### config.mk
export PLATFORM = asap7
export DESIGN_NAME = clock_step_controller
export DESIGN_NICKNAME = d
export VERILOG_FILES = /design/src/rtl/clock_step_controller.sv
export SDC_FILE = /design/constraint.sdc
export NUM_CORES = 1
export LEC_CHECK = 0
export BUFFER_PORTS_ARGS = -buffer_cell BUFx2_ASAP7_75t_R
export CORE_MARGIN = 2
export CORE_UTILIZATION = 52
export CORNER = TC
export DETAILED_ROUTE_END_ITERATION = 12
export GPL_ROUTABILITY_DRIVEN = 0
export GPL_TIMING_DRIVEN = 0
export PLACE_DENSITY = 0.81
export SLEW_MARGIN = 20
export SYNTH_ARGS = -nofsm -noshare
export SYNTH_HDL_FRONTEND = slang
export SYNTH_SLANG_ARGS = --single-unit
### constraint.sdc
# times in ps, capacitances in fF
create_clock -name i_oszClk -period 320 [get_ports i_oszClk]
set_input_delay 16 -clock i_oszClk [delete_from_list [all_inputs] [get_ports i_oszClk]]
set_output_delay 16 -clock i_oszClk [all_outputs]
set_load 0.5 [all_outputs]
### src/rtl/clock_step_controller.sv
// Single-step / run / breakpoint clock-enable controller for a debug CPU.
// All asynchronous inputs are synchronized; the step button is debounced
// and edge-detected into a one-cycle step pulse that drives the mode FSM.
module clock_step_controller #(
  parameter int unsigned DEBOUNCE_CYCLES = 8
) (
  input  logic        i_oszClk,
  input  logic        i_reset,
  input  logic        i_btnStep,
  input  logic        i_swInstrNCycle,
  input  logic        i_swStepNRun,
  input  logic        i_swEnableBreakpoint,
  input  logic [15:0] i_breakpointAddress,
  input  logic [15:0] i_pc,
  input  logic        i_instrDone,
  output logic        o_cpuEnable,
  output logic        o_halted,
  output logic        o_stepPulse,
  output logic [15:0] o_cycleCount
);

  typedef enum logic [2:0] {
    IDLE  = 3'd0,
    CYCLE = 3'd1,
    INSTR = 3'd2,
    RUN   = 3'd3,
    BREAK = 3'd4
  } state_t;

  localparam int unsigned CW = (DEBOUNCE_CYCLES > 1) ? $clog2(DEBOUNCE_CYCLES) : 1;
  localparam logic [CW-1:0] DB_LAST = CW'(DEBOUNCE_CYCLES - 1);

  logic [3:0]    sync_a;
  logic [3:0]    sync_b;
  logic          btn_s;
  logic          instr_s;
  logic          step_s;
  logic          bp_s;
  logic          db_level;
  logic          db_prev;
  logic [CW-1:0] db_count;
  logic [1:0]    warm;
  logic          ready;
  logic          mask;
  logic          mask_set;
  logic          bp_hit;
  state_t        state;
  state_t        next_state;

  assign btn_s   = sync_b[0];
  assign instr_s = sync_b[1];
  assign step_s  = sync_b[2];
  assign bp_s    = sync_b[3];

  // Two-flop synchronizers for button and switches
  always_ff @(posedge i_oszClk) begin
    if (i_reset) begin
      sync_a <= '0;
      sync_b <= '0;
    end else begin
      sync_a <= {i_swEnableBreakpoint, i_swStepNRun, i_swInstrNCycle, i_btnStep};
      sync_b <= sync_a;
    end
  end

  // Debounce the step button and emit a pulse one cycle after the level rises
  always_ff @(posedge i_oszClk) begin
    if (i_reset) begin
      db_level    <= 1'b0;
      db_prev     <= 1'b0;
      db_count    <= '0;
      o_stepPulse <= 1'b0;
    end else begin
      db_prev     <= db_level;
      o_stepPulse <= db_level & ~db_prev;
      if (btn_s == db_level) begin
        db_count <= '0;
      end else if (db_count == DB_LAST) begin
        db_level <= btn_s;
        db_count <= '0;
      end else begin
        db_count <= db_count + 1'b1;
      end
    end
  end

  // Post-reset hold: the synchronizers reset to 0 (which reads as run mode),
  // so IDLE is not left until they carry real switch values
  always_ff @(posedge i_oszClk) begin
    if (i_reset) begin
      warm <= '0;
    end else if (warm != 2'd3) begin
      warm <= warm + 2'd1;
    end
  end

  assign ready  = (warm == 2'd3);
  assign bp_hit = bp_s & i_instrDone & (i_pc == i_breakpointAddress) & ~mask;

  // Next-state logic for the step/run/break FSM
  always_comb begin
    next_state = state;
    mask_set   = 1'b0;
    case (state)
      IDLE: begin
        if (ready) begin
          if (!step_s) begin
            next_state = RUN;
          end else if (o_stepPulse) begin
            next_state = instr_s ? INSTR : CYCLE;
          end
        end
      end
      CYCLE: next_state = IDLE;
      INSTR: begin
        if (i_instrDone) begin
          next_state = IDLE;
        end
      end
      RUN: begin
        if (step_s) begin
          next_state = IDLE;
        end else if (bp_hit) begin
          next_state = BREAK;
        end
      end
      BREAK: begin
        if (step_s) begin
          next_state = IDLE;
        end else if (o_stepPulse) begin
          next_state = RUN;
          mask_set   = 1'b1;
        end
      end
      default: next_state = IDLE;
    endcase
  end

  // State register with outputs registered from the next-state decode,
  // so enable/halted line up exactly with the state they describe
  always_ff @(posedge i_oszClk) begin
    if (i_reset) begin
      state       <= IDLE;
      o_cpuEnable <= 1'b0;
      o_halted    <= 1'b0;
    end else begin
      state       <= next_state;
      o_cpuEnable <= (next_state == CYCLE) || (next_state == INSTR) || (next_state == RUN);
      o_halted    <= (next_state == BREAK);
    end
  end

  // Breakpoint mask: set on resume from BREAK, cleared at the next instruction end
  always_ff @(posedge i_oszClk) begin
    if (i_reset) begin
      mask <= 1'b0;
    end else if (mask_set) begin
      mask <= 1'b1;
    end else if (o_cpuEnable && i_instrDone) begin
      mask <= 1'b0;
    end
  end

  // Count enabled CPU cycles, wrapping at 16 bits
  always_ff @(posedge i_oszClk) begin
    if (i_reset) begin
      o_cycleCount <= '0;
    end else if (o_cpuEnable) begin
      o_cycleCount <= o_cycleCount + 16'd1;
    end
  end

endmodule

### asap7_excerpts/config.mk
# From asap7/config.mk (excerpt)
# The design's config.mk overrides what is set with ?=.
export DONT_USE_CELLS          = *x1p*_ASAP7* *xp*_ASAP7*
export DONT_USE_CELLS          += SDF* ICG*
export PLACE_DENSITY ?= 0.60
export MIN_ROUTING_LAYER       ?= M2
export MIN_CLK_ROUTING_LAYER   ?= M4
export MAX_ROUTING_LAYER       ?= M7
### asap7_excerpts/tech.lef
# From asap7/lef/asap7_tech_1x_201209.lef (excerpt)
LAYER M1
  TYPE ROUTING ;
  DIRECTION VERTICAL ;
  PITCH 0.036 ;
  WIDTH 0.018 ;
END M1
LAYER M2
  TYPE ROUTING ;
  DIRECTION HORIZONTAL ;
  WIDTH 0.018 ;
  PITCH 0.045 0.036 ;
END M2
LAYER M3
  TYPE ROUTING ;
  DIRECTION VERTICAL ;
  PITCH 0.036 ;
  WIDTH 0.018 ;
END M3
LAYER M4
  TYPE ROUTING ;
  DIRECTION HORIZONTAL ;
  PITCH 0.048 ;
  WIDTH 0.024 ;
END M4
LAYER M5
  TYPE ROUTING ;
  DIRECTION VERTICAL ;
  PITCH 0.048 ;
  WIDTH 0.024 ;
END M5
LAYER M6
  TYPE ROUTING ;
  DIRECTION HORIZONTAL ;
  PITCH 0.064 ;
  WIDTH 0.032 ;
END M6
LAYER M7
  TYPE ROUTING ;
  DIRECTION VERTICAL ;
  PITCH 0.064 ;
  WIDTH 0.032 ;
  TYPE ROUTING ;
  DIRECTION VERTICAL ;
END M7
# From asap7/lef/asap7sc7p5t_28_R_1x_220121a.lef (excerpt)
SITE asap7sc7p5t
  CLASS CORE ;
  SIZE 0.054 BY 0.270 ;
END asap7sc7p5t
### asap7_excerpts/setRC.tcl
# From asap7/setRC.tcl (excerpt)
# kohm/um and fF/um, for estimates until the routed wires are extracted.
set_layer_rc -layer M2 -resistance 4.62311E-02 -capacitance 1.84542E-01
set_layer_rc -layer M3 -resistance 3.63251E-02 -capacitance 1.53955E-01
set_layer_rc -layer M4 -resistance 2.03083E-02 -capacitance 1.89434E-01
set_layer_rc -layer M5 -resistance 1.93005E-02 -capacitance 1.71593E-01
set_layer_rc -layer M6 -resistance 1.18619E-02 -capacitance 1.76146E-01
set_layer_rc -layer M7 -resistance 1.25311E-02 -capacitance 1.47030E-01
set_wire_rc -signal -resistance 3.23151E-02 -capacitance 1.73323E-01
set_wire_rc -clock -resistance 5.13971E-02 -capacitance 1.44549E-01
### asap7_excerpts/cells.lib
/* An excerpt, not the whole library; the values are those that the flow read. Cells: for some kinds
   of gate, the type with the most instances after synthesis of the first run. Some cells of the
   worst setup path after layout of the first run are included. Delay tables are given for some arcs
   of that path, cut to the rows and columns near its slews and loads. Where several tables fit an
   arc's edges, the slowest sets its delay; tables that set no delay on this path are left out.
   Units and nominal conditions, the same in each file, are given once. Other cells, attributes and
   tables are omitted. */
/* asap7/lib/NLDM/asap7sc7p5t_INVBUF_RVT_TT_nldm_220122.lib.gz */
library (asap7sc7p5t_INVBUF_RVT_TT_nldm_211120) {
  delay_model : table_lookup;
  capacitive_load_unit (1,ff);
  leakage_power_unit : "1pW";
  time_unit : "1ps";
  voltage_unit : "1V";
  input_threshold_pct_fall : 50;
  input_threshold_pct_rise : 50;
  nom_temperature : 25;
  nom_voltage : 0.7;
  output_threshold_pct_fall : 50;
  output_threshold_pct_rise : 50;
  slew_lower_threshold_pct_fall : 10;
  slew_lower_threshold_pct_rise : 10;
  slew_upper_threshold_pct_fall : 90;
  slew_upper_threshold_pct_rise : 90;
  operating_conditions (PVT_0P7V_25C) {
    process : 1;
    temperature : 25;
    voltage : 0.7;
  }
  cell (INVx1_ASAP7_75t_R) {
    area : 0.04374;
    leakage_power () {
      value : 51.1588;
    }
    pin (Y) {
      direction : output;
      function : "!A";
      max_capacitance : 46.08;
    }
    pin (A) {
      direction : input;
      capacitance : 0.619928;
    }
  }
}
/* asap7/lib/NLDM/asap7sc7p5t_SEQ_RVT_TT_nldm_220123.lib */
library (asap7sc7p5t_SEQ_RVT_TT_nldm_220123) {
  lu_table_template (delay_template_7x7) {
    variable_1 : input_net_transition;
    variable_2 : total_output_net_capacitance;
  }
  cell (DFFHQNx1_ASAP7_75t_R) {
    area : 0.2916;
    leakage_power () {
      value : 229.737;
    }
    pin (QN) {
      direction : output;
      function : "IQN";
      max_capacitance : 46.08;
      timing () {
        related_pin : "CLK";
        timing_sense : non_unate;
        timing_type : rising_edge;
        cell_fall (delay_template_7x7) {
          index_1 ("10, 20, 40");
          index_2 ("0.72, 1.44, 2.88");
          values ( \
            "47.1353, 52.3665, 60.6831", \
            "50.4067, 55.6394, 63.9543", \
            "56.0443, 61.2689, 69.5821" \
          );
        }
      }
    }
    pin (CLK) {
      direction : input;
      capacitance : 0.474736;
    }
    pin (D) {
      direction : input;
      capacitance : 0.558822;
    }
    ff (IQN,IQNN) {
      clocked_on : "CLK";
      next_state : "!D";
    }
  }
}
/* asap7/lib/NLDM/asap7sc7p5t_SIMPLE_RVT_TT_nldm_211120.lib.gz */
library (asap7sc7p5t_SIMPLE_RVT_TT_nldm_211120) {
  lu_table_template (delay_template_7x7_x1) {
    variable_1 : input_net_transition;
    variable_2 : total_output_net_capacitance;
  }
  cell (AND2x4_ASAP7_75t_R) {
    area : 0.1458;
    pin (Y) {
      direction : output;
      function : "(A * B)";
      max_capacitance : 184.32;
      timing () {
        related_pin : "B";
        timing_sense : positive_unate;
        timing_type : combinational;
        cell_rise (delay_template_7x7_x1) {
          index_1 ("10, 20");
          index_2 ("2.88, 5.76");
          values ( \
            "20.1789, 23.7591", \
            "23.3771, 26.9482" \
          );
        }
      }
    }
    pin (A) {
      direction : input;
      capacitance : 1.02282;
    }
    pin (B) {
      direction : input;
      capacitance : 0.986417;
    }
  }
  cell (AND3x1_ASAP7_75t_R) {
    area : 0.08748;
    leakage_power () {
      value : 100.76;
    }
    pin (Y) {
      direction : output;
      function : "(A * B * C)";
      max_capacitance : 46.08;
    }
    pin (A) {
      direction : input;
      capacitance : 0.589755;
    }
    pin (B) {
      direction : input;
      capacitance : 0.553015;
    }
    pin (C) {
      direction : input;
      capacitance : 0.55229;
    }
  }
  cell (NAND2x1_ASAP7_75t_R) {
    area : 0.08748;
    leakage_power () {
      value : 91.2355;
    }
    pin (Y) {
      direction : output;
      function : "(!A) + (!B)";
      max_capacitance : 46.08;
    }
    pin (A) {
      direction : input;
      capacitance : 0.990183;
    }
    pin (B) {
      direction : input;
      capacitance : 0.990331;
    }
  }
  cell (OR4x1_ASAP7_75t_R) {
    area : 0.10206;
    pin (Y) {
      direction : output;
      function : "(A) + (B) + (C) + (D)";
      max_capacitance : 46.08;
      timing () {
        related_pin : "D";
        timing_sense : positive_unate;
        timing_type : combinational;
        cell_fall (delay_template_7x7_x1) {
          index_1 ("20, 40, 80");
          index_2 ("1.44, 2.88, 5.76");
          values ( \
            "43.6281, 50.2253, 61.2706", \
            "47.0284, 53.5922, 64.6341", \
            "52.0525, 58.8766, 70.0989" \
          );
        }
      }
    }
    pin (A) {
      direction : input;
      capacitance : 0.596175;
    }
    pin (B) {
      direction : input;
      capacitance : 0.551855;
    }
    pin (C) {
      direction : input;
      capacitance : 0.547777;
    }
    pin (D) {
      direction : input;
      capacitance : 0.567232;
    }
  }
  cell (OR5x1_ASAP7_75t_R) {
    area : 0.11664;
    pin (Y) {
      direction : output;
      function : "(A) + (B) + (C) + (D) + (E)";
      max_capacitance : 46.08;
      timing () {
        related_pin : "D";
        timing_sense : positive_unate;
        timing_type : combinational;
        cell_fall (delay_template_7x7_x1) {
          index_1 ("20, 40, 80");
          index_2 ("2.88, 5.76");
          values ( \
            "59.6515, 71.5095", \
            "63.1926, 75.0521", \
            "68.937, 80.9289" \
          );
        }
      }
    }
    pin (A) {
      direction : input;
      capacitance : 0.516661;
    }
    pin (B) {
      direction : input;
      capacitance : 0.469667;
    }
    pin (C) {
      direction : input;
      capacitance : 0.468006;
    }
    pin (D) {
      direction : input;
      capacitance : 0.468636;
    }
    pin (E) {
      direction : input;
      capacitance : 0.505944;
    }
  }
  cell (XNOR2x1_ASAP7_75t_R) {
    area : 0.17496;
    pin (Y) {
      direction : output;
      function : "(A * B) + (!A * !B)";
      max_capacitance : 46.08;
      timing () {
        related_pin : "B";
        timing_sense : negative_unate;
        timing_type : combinational;
        when : "!A";
        cell_rise (delay_template_7x7_x1) {
          index_1 ("20, 40");
          index_2 ("0.72, 1.44, 2.88");
          values ( \
            "13.9732, 17.0987, 22.7931", \
            "17.5456, 21.2578, 27.8276" \
          );
        }
      }
    }
    pin (A) {
      direction : input;
      capacitance : 1.51956;
    }
    pin (B) {
      direction : input;
      capacitance : 1.51635;
    }
  }
  cell (XNOR2x2_ASAP7_75t_R) {
    area : 0.16038;
    leakage_power () {
      value : 236.537;
    }
    pin (Y) {
      direction : output;
      function : "(A * B) + (!A * !B)";
      max_capacitance : 92.16;
    }
    pin (A) {
      direction : input;
      capacitance : 0.972655;
    }
    pin (B) {
      direction : input;
      capacitance : 0.940348;
    }
  }
}
# Use of the excerpt's cells after synthesis of the first run

Instances and area:

| cell type                     | count | area (µm²) |
|---|---|---|
| DFFHQNx1                      | 37    | 10.789 |
| INVx1                         | 31    | 1.356 |
| AND3x1                        | 17    | 1.487 |
| XNOR2x2                       | 14    | 2.245 |
| NAND2x1                       | 11    | 0.962 |
| OR4x1                         | 4     | 0.408 |
| OR5x1                         | 3     | 0.350 |
| XNOR2x1                       | 1     | 0.175 |
| AND2x4                        | 1     | 0.146 |
| types not in the excerpt (15) | 64    | 6.444 |
| all cells                     | 183   | 24.363 |

# Worst setup path after layout of the first run, arc by arc

Loads are pin plus wire capacitance. Wire resistance can move a delay away from a plain table lookup.

Kind: reg-to-reg
Launch clock arrival: 51.3 ps

Arc by arc:

| cell type | pins      | edge in and out | input wire delay (ps) | input transition (ps) | output load (fF) | cell delay (ps) |
|---|---|---|---|---|---|---|
| DFFHQNx1  | CLK -> QN | rise -> fall    | 0.0                   | 31.7                  | 2.74             | 66.3 |
| OR5x1     | D -> Y    | fall -> fall    | 0.3                   | 34.5                  | 3.79             | 65.7 |
| OR4x1     | D -> Y    | fall -> fall    | 0.4                   | 39.2                  | 1.97             | 49.2 |
| OR3x1     | C -> Y    | fall -> fall    | 0.1                   | 23.4                  | 2.93             | 41.4 |
| OR3x1     | C -> Y    | fall -> fall    | 0.2                   | 27.5                  | 2.18             | 39.1 |
| XNOR2x1   | B -> Y    | fall -> rise    | 0.1                   | 22.6                  | 1.11             | 16.2 |
| AND2x4    | B -> Y    | rise -> rise    | 0.1                   | 19.3                  | 0.68             | 20.4 |

Data arrival time: 351.0 ps
Data required time: 361.8 ps
Slack: 10.9 ps

==> results.toml, run 1 <==
[run_status]
status = "finished, final reports clean"

[global_routing]
grt_pass1_wl_um = 759
m3_usage_pct = 9.541
busiest_layer = "M3"
grt_max_degree = 12
m2_usage_pct = 8.485
grt_usage_pct = 4.918
grt_pass1_vias = 1764
grtUsagem4_pct = 2.590
overflow = 0

[layout]
drive_gt1_share_pct = 45.80
multi_input_area_sq_um = 12.00
nets = 300
diodes = 0
fin_cells = 310
n_fill_cell = 239
syn_to_final_growth_pct = 29.80
seq_area_sq_um = 10.79

[timing]
finalSetupViolations = 0
setup_tns_ps = 0
final.setup.worst_slack_ps = 10.85
drv_slew = 0
slew_headroom_pct = 82.10
worst_slew_pin_slew_ps = 57.28
hold_violations = 0
rsz0062_at_grt = "no"
fin_crit_sh_pct = 96.61
post-route-min-period_ps = 309.1
fmax_ghz = 3.235
finClkSkew_ps = 5.005

[floorplan]
die_h_um = 10.84
ios = 58
core.rowCount = 24
initial_core_util_pct = 55.70
dieArea_sq_um = 117.6
fp.coreArea_sq_um = 43.74
dieWidth_um = 10.84

[logic_synthesis]
synth_area_sq_um = 24.36
synth_cell_type_count = 24
synthCells = 183
synthFlopType = "DFFHQNx1"
yosysTopAreaCell = "DFFHQNx1"
yosys_warnings = 1
synth_top_area_share_pct = 44.28
synth.ff_latch_count = 37
synth_nets = 222
synth_commonest_cells = "37 x DFFHQNx1, 31 x INVx1, 17 x AND3x1"
syn_avg_cell_area_sq_um = 0.1331
synth.area.top_cells = "DFFHQNx1 44%, XNOR2x2 9.2%, AND3x1 6.1%"
synth.most_common_cell = "DFFHQNx1"
async_flop_share_pct = 0
yosysSeqAreaShare_pct = 44.28

[clock_network]
cts_max_level = 2
cts_buffer_depth = 2
cts_root_buf = "BUFx2"
clock_latency_ps = 53
cts_made_buffers = 5
cts_tree = "done"
cts.sinks = 37
clk_pin_slew_ps = 33

[place]
dp_hpwl_um = 399.4
pre_cts_ws_ps = 5.773
port_buffers = 57
dp.cells = 288

[worst_setup_path]
rrSetupSlack_ps = 11
cp.required_ps = 362
critPathLaunch = "o_cycleCount[0]"
cp_data_arrival_time_ps = 351
worstSetupEndpointType = "flip-flop"
crit_fanout = 5
critPathKind = "reg -> reg"
start_kind = "flip-flop"
r2r_start = "o_cycleCount[0]"

[drt]
detail-route-antenna-nets = 0
firstDrtPassIters = 2
vias_per_cell = 5.787
drt-total-wl_um = 480
drc = 0
wire_per_inst_um = 1.548
via_count = 1794
first_iter_violations = 23

[hold_path]
hold_class = "in -> reg"
hp-start = "i_instrDone"

[power_and_ir_drop]
peakVddDrop_v = 0.002139
leakagePower_uw = 0.02852
p_per_area_nw_per_um2 = 7730
power_uw = 244.5

[flow_run]
max_cap_violations = 0
==> sequential cells by signal (all words and copies together) (netlist names) <==
register / count
mask: 1
sync_b: 4
state: 2
o_cpuEnable: 1
db_prev: 1
o_stepPulse: 1
sync_a: 4
warm: 2
o_halted: 1
db_level: 1
db_count: 3
o_cycleCount: 16
==> stage by stage <==
stage | hold slack, ps | util, % | instance area (sq um)
floorplan | 22.05 | - | 24.36
global placement | 38.74 | 68.40 | 29.92
detailed placement | 38.82 | 68.40 | 29.92
CTS | 5.523 | 71.50 | 31.27
global route | 4.443 | 72.30 | 31.62
finish | 5.678 | 72.30 | 31.62
==> layer usage <==
| layer | routed length, um | part of all wire [%] | vias up |
|---|---|---|---|
| M3 | 222 | 46 | 91 |
| M5 | 53 | 11 | 0 |
| M6 | 0 | 0 | 0 |
| M2 | 163 | 34 | 897 |
| M4 | 40 | 8.3 | 50 |
| M7 | 0 | 0 | - |
| M1 | - | - | 756 |
==> critical path, stage by stage, from the launching register on <==
cell	delay, ps
DFFHQNx1	66
OR5x1	66
OR4x1	49
OR3x1	41
OR3x1	39
XNOR2x1	16
AND2x4	20
==> power breakdown <==
part | internal (uW) | total [uW] | leakage, uW | switching [uW]
sequential | 139 | 142 | 0.00818 | 3.11
combinational | 20.5 | 32.3 | 0.0197 | 11.7
clock | 25.9 | 70.1 | 0.000622 | 44.2
==> path summary, 6_finish.rpt <==
check	end	cells after the start
hold reg to reg	sync_b[2]	1
setup / recovery	o_cycleCount[15]	6
setup reg to reg	o_cycleCount[15]	6
hold / removal	mask	4
==> logic make-up (layout without fill, tap and decap cells) <==
| kind of cell | Yosys count | after routing | share of synthesized area (%) |
|---|---|---|---|
| DFF | 37 | 37 | 44.28 |
| AOI/OAI and AO/OA | 19 | 19 | 8.917 |
| buffers and inverters | 34 | 113 | 6.463 |
| xor gates and xnor gates | 18 | 18 | 11.91 |
| and+or+nand+nor | 75 | 75 | 28.43 |
==> area by class of cell <==
cell class | instances | share of cell area (%)
buffer | 3 | 0.6916
clock buffer | 7 | 1.752
sequential | 37 | 34.12
tap | 48 | 4.426
clock inverter | 1 | 0.2305
multi-input combinational | 112 | 37.94
timing repair buffer | 71 | 16.55
inverter | 31 | 4.288
==> cells in the final DEF, fill, tap and decap left out, types with 4 or more instances in the layout <==
cell / count
AND2x2: 9
AND3x1: 17
AND4x1: 7
AO21x1: 5
BUFx2: 76
BUFx3: 4
DFFHQNx1: 37
INVx1: 31
NAND2x1: 11
NOR2x1: 8
OR2x2: 5
OR3x1: 8
OR4x1: 4
XNOR2x2: 14
==> what timing repair did <==
| item | 4_1_cts | 5_1_grt |
|---|---|---|
| hold buffers | 10 | 0 |
| setup buffers | 0 | 4 |
| setup endpoints to repair | 0 | 1 |
| gates resized for setup | 0 | 0 |
| hold endpoints to repair | 10 | 0 |
Power figures use the tool's default switching activity.
==> inputs of run 2 (changes only) <==
- CORE_UTILIZATION: 52 -> 54
- CTS_BUF_LIST: default -> BUFx4_ASAP7_75t_R
- PLACE_DENSITY: 0.81 -> 0.83
==> run 2 against run 1 <==
Worst setup slack lost 3.0 ps. Combinational power grew 1%. Maximum frequency shrank 0.96%. Power grew 4.5%. Largest power group unchanged. Cell area grew 0.37%.
==> results.toml, run 2 (synthesized netlist as in run 1, its figures left out) <==
[clock_network]
cts_tree = "done"
cts_made_buffers = 5
cts_resized = 0
cts_buffer_depth = 2
clk_pin_slew_ps = 22
cts.sinks = 37
cts_max_level = 2
cts_root_buf = "BUFx4"
clock_latency_ps = 55

[worst_setup_path]
critPathLaunch = "o_cpuEnable"
crit_buf_inv = 0
cp_data_arrival_time_ps = 356
cpLargestDelayFamily = "simple AND/OR/NAND/NOR gates"
worstRegToRegCells = 6
crit_chain = "OR5x1 -> OR4x1 -> OR3x1 -> OR3x1 -> XNOR2x1 -> AND2x4"
cp_slowest_cell = "DFFHQNx1"
rrSetupSlack_ps = 8
start_kind = "flip-flop"
crit_top_cell = "OR3x1"
r2r_end = "o_cycleCount[15]"
r2r_start = "o_cpuEnable"
critPathKind = "reg -> reg"
worstSetupEndpointType = "flip-flop"
cp_num_cells = 6
endpoint = "o_cycleCount[15]"
critPathMaxStageDelay_ps = 66
cp.required_ps = 364
crit_fanout = 5

[layout]
diodes = 0
n_fill_cell = 233
multi_input_area_sq_um = 12.00
fin_util_pct = 73.75
largestRegisters = "o_cycleCount: 16 flops, sync_a: 4 flops, sync_b: 4 flops"
largest_reg_flops = 16
layout_common_cells = "70 x BUFx2, 37 x DFFHQNx1, 31 x INVx1"
syn_to_final_growth_pct = 30.28
nets = 300
final_common_cell = "BUFx2"
fin_cells = 310
seq_area_sq_um = 10.79
drive_gt1_share_pct = 45.80
largest-register = "o_cycleCount"

[place]
pre_cts_ws_ps = 7.525
port_buffers = 57
dp.cells = 288
dp_hpwl_um = 398.7

[hold_path]
hold_class = "in -> reg"

[floorplan]
ios = 58
dieArea_sq_um = 114.8
core.rowCount = 24
fp.coreArea_sq_um = 43.04
dieWidth_um = 10.72
die_h_um = 10.72
initial_core_util_pct = 56.61

[global_routing]
grt_usage_pct = 5.342
overflow = 0
grt_pass1_wl_um = 775
grt_max_degree = 12
grt_pass1_vias = 1806

[timing]
worst_slew_pin_slew_ps = 58.46
drv_slew = 0
hold_violations = 0
setup_tns_ps = 0
fmax_ghz = 3.204
finalSetupViolations = 0
finClkSkew_ps = 3.311
fin_crit_sh_pct = 97.54
final.setup.worst_slack_ps = 7.859
slew_headroom_pct = 81.73
post-route-min-period_ps = 312.1
rsz0062_at_grt = "no"

[drt]
detail-route-antenna-nets = 0
via_count = 1802
wire_per_inst_um = 1.542
drc = 0
firstDrtPassIters = 4
first_iter_violations = 41
vias_per_cell = 5.813
drt-total-wl_um = 478

[power_and_ir_drop]
leakagePower_uw = 0.02871
peakVddDrop_v = 0.002083
p_per_area_nw_per_um2 = 8045

[run_status]
status = "finished, final reports clean"

[flow_run]
max_cap_violations = 0
==> run 2: changes by cell type in the layout (fill, tap and decap cells not counted) <==
cell	delta
INVx2	+1
BUFx4f	-1
BUFx2	-6
BUFx4	+6
==> run 2: layout make-up <==
class | count | area share (%)
inverter | 31 | 4.272
timing repair buffer | 71 | 16.49
multi-input combinational | 112 | 37.80
buffer | 3 | 0.6890
tap | 48 | 4.410
sequential | 37 | 33.99
clock inverter | 2 | 0.4134
clock buffer | 6 | 1.929
==> run 2: what timing repair did <==
action                                 4_1_cts  5_1_grt
setup buffers                                0        4
setup endpoints to repair                    0        1
endpoints found under the hold margin       10        0
hold buffers                                10        0
==> run 2: tightest hold or removal path: stages <==
cell and delay (ps):
BUFx2 13, BUFx2 18, AO21x1 20, AOI21x1 10
==> run 2: metrics by stage <==
| stage | hold WS (ps) | power [uW] | cell area, sq um |
|---|---|---|---|
| finish | 7.511 | 255.3 | 31.74 |
| global placement | 38.81 | 177.5 | 29.92 |
| CTS | 7.154 | 256.3 | 31.39 |
| detailed placement | 38.76 | 177.9 | 29.92 |
| floorplan | 22.05 | 166.3 | 24.36 |
| global route | 7.168 | 262.6 | 31.74 |
==> run 2: per-layer routing <==
metal / wire length, um / track usage [%] / vias to the layer above
M7: 0 / 0 / -
M6: 0 / 0 / 0
M5: 62 / 4.423 / 0
M4: 46 / 3.152 / 50
M3: 219 / 10.20 / 101
M2: 150 / 8.692 / 895
M1: - / - / 756
==> run 2: worst min path at each step <==
stage | from | end | slack [ps] | cells past startpoint
finish | i_instrDone | mask | 8 | 4
floorplan | i_btnStep | sync_a[0] | 22 | 1
CTS | i_instrDone | mask | 7 | 4
global route | i_instrDone | mask | 7 | 4
detailed placement | i_swEnableBreakpoint | sync_a[3] | 39 | 2
global placement | i_swEnableBreakpoint | sync_a[3] | 39 | 2
==> run 2: power breakdown <==
part | total, uW | internal (uW) | leakage [uW] | switching (uW)
combinational | 32.7 | 20.9 | 0.0197 | 11.8
sequential | 142 | 139 | 0.00818 | 3.00
clock | 80.3 | 35.8 | 0.000844 | 44.5
==> inputs of run 3 (changes only) <==
- CELL_PAD_IN_SITES_DETAIL_PLACEMENT: default -> 1
- CELL_PAD_IN_SITES_GLOBAL_PLACEMENT: default -> 1
- CORE_UTILIZATION: 54 -> 37
- PLACE_DENSITY: 0.83 -> default
- PLACE_DENSITY_LB_ADDON: default -> 0.1
- clock period: 320 -> 270 ps (I/O delays scaled with it)
==> run 3 against run 2 <==
The flow now finishes with violations (setup timing). Register-to-register slack got worse by 20 ps. Worst setup slack got worse by 20 ps. First-iteration DRC count fell by 20%. Die area rose by 28%. Clock skew rose by 0.31 ps. Sequential share of layout area fell by 1.1 points. Utilization fell by 22 points. Via count rose by 0.22%. Combinational power rose by 21%. Largest power group unchanged.
==> results.toml, run 3 (synthesized netlist as in run 1, its figures left out) <==
[run_status]
status = "complete, but fails checks"
violations = "setup timing"

[clock_network]
cts_resized = 0
cts_max_level = 2
cts_tree = "done"
cts.sinks = 37
cts_made_buffers = 5
clock_latency_ps = 55
cts_root_buf = "BUFx4"
clk_pin_slew_ps = 23
cts_buffer_depth = 2

[layout]
syn_to_final_growth_pct = 34.65
nets = 309
largest_reg_flops = 16
layout_common_cells = "70 x BUFx2, 37 x DFFHQNx1, 31 x INVx1"
largestRegisters = "o_cycleCount: 16 flops, sync_a: 4 flops, sync_b: 4 flops"
finalInstanceArea_sq_um = 32.81
diodes = 0
drive_gt1_share_pct = 47.60
final_common_cell = "BUFx2"
largest-register = "o_cycleCount"
fin_util_pct = 52.07

[place]
dp_hpwl_um = 425.1
port_buffers = 57
placed_area_sq_um = 30.21

[power_and_ir_drop]
leakagePower_uw = 0.03054
power_uw = 303.3
peakVddDrop_v = 0.002240
p_per_area_nw_per_um2 = 9244

[floorplan]
initial_core_util_pct = 38.67
ios = 58
fp.coreArea_sq_um = 63.00
dieWidth_um = 12.11
die_h_um = 12.11
dieArea_sq_um = 146.7
core.rowCount = 29

[worst_setup_path]
worstRegToRegCells = 6
cp_data_arrival_time_ps = 327
critPathKind = "reg -> reg"
cp.required_ps = 315
worstSetupEndpointType = "flip-flop"
r2r_start = "o_cycleCount[1]"
r2r_end = "o_cycleCount[15]"
rrSetupSlack_ps = -13
crit_fanout = 4
start_kind = "flip-flop"

[hold_path]
min_to = "mask"
hold_class = "in -> reg"
hp-start = "i_instrDone"
worst_hold_path.num_cells = 4

[drt]
detail-route-antenna-nets = 0
vias_per_cell = 5.489
via_count = 1806
drc = 0
firstDrtPassIters = 2
first_iter_violations = 33
drt-total-wl_um = 520
wire_per_inst_um = 1.581

[global_routing]
overflow = 0
grt_pass1_wl_um = 839
grt_usage_pct = 4.389
grt_max_degree = 12
grt_pass1_vias = 1921

[timing]
worst_slew_pin_slew_ps = 59.82
hold_violations = 0
rsz0062_at_grt = "yes"
fmax_ghz = 3.539
fin_crit_sh_pct = 104.6
final.setup.worst_slack_ps = -12.54
drv_slew = 0
finClkSkew_ps = 3.622
finalSetupViolations = 3
whs_ps = 3.700
slew_headroom_pct = 81.31
post-route-min-period_ps = 282.5

[flow_run]
max_cap_violations = 0
run 3: metal layers:
metal	vias to the layer above	wire length [um]	GRT usage, %
M6	0	0	0
M1	775	-	-
M5	0	59	3.252
M2	899	173	7.183
M3	83	244	8.739
M4	49	42	2.442
M7	-	0	0
run 3: worst max-delay path by stage:
stage | startpoint | endpoint | slack, ps | depth (start not counted)
after floorplan | o_cycleCount[3] | o_cycleCount[15] | -29 | 6
after global placement | o_cycleCount[3] | o_cycleCount[15] | -44 | 6
after detailed placement | o_cycleCount[3] | o_cycleCount[15] | -45 | 6
after CTS | o_cycleCount[2] | o_cycleCount[15] | -16 | 6
after global routing | o_cycleCount[1] | o_cycleCount[15] | -21 | 6
final | o_cycleCount[1] | o_cycleCount[15] | -13 | 6
run 3: area by class of cell:
| class | instances | area (sq um) |
|---|---|---|
| clock inverter | 2 | 0.1166 |
| fill | 458 | 30.20 |
| inverter | 31 | 1.356 |
| sequential | 37 | 10.79 |
| multi-input combinational | 112 | 12.00 |
| tap | 58 | 1.691 |
| buffer | 3 | 0.2187 |
| clock buffer | 6 | 0.6124 |
| timing repair buffer | 80 | 6.022 |
run 3: repair_timing:
item,in CTS,in global routing
setup endpoints to repair,6,6
hold endpoints to repair,10,0
hold buffers,10,0
pin swaps,6,5
gates cloned,0,0
setup buffers,12,1
run 3: through the flow:
stage                     instances  setup WS [ps]  TNS (ps)
final                           329         -12.54    -17.81
after global routing            329         -21.10    -53.56
after global placement          298         -44.36    -153.9
after floorplan                 183         -29.09    -78.21
after CTS                       328         -15.74    -29.77
after detailed placement        298         -44.81    -153.9
run 3: report_power, final:
| group | switching [uW] | leakage, uW | internal (uW) | total, uW |
|---|---|---|---|---|
| combinational | 14.6 | 0.0215 | 25.0 | 39.6 |
| clock | 53.5 | 0.000819 | 41.9 | 95.5 |
| sequential | 3.08 | 0.00818 | 165 | 168 |
| total | 71.2 | 0.0305 | 232 | 303 |
run 3: critical path, stage by stage, from the launching register on:
cell	delay, ps
DFFHQNx1	55
OR5x1	61
OR4x1	46
OR3x1	36
OR3x1	37
XNOR2x1	16
AND2x4	20
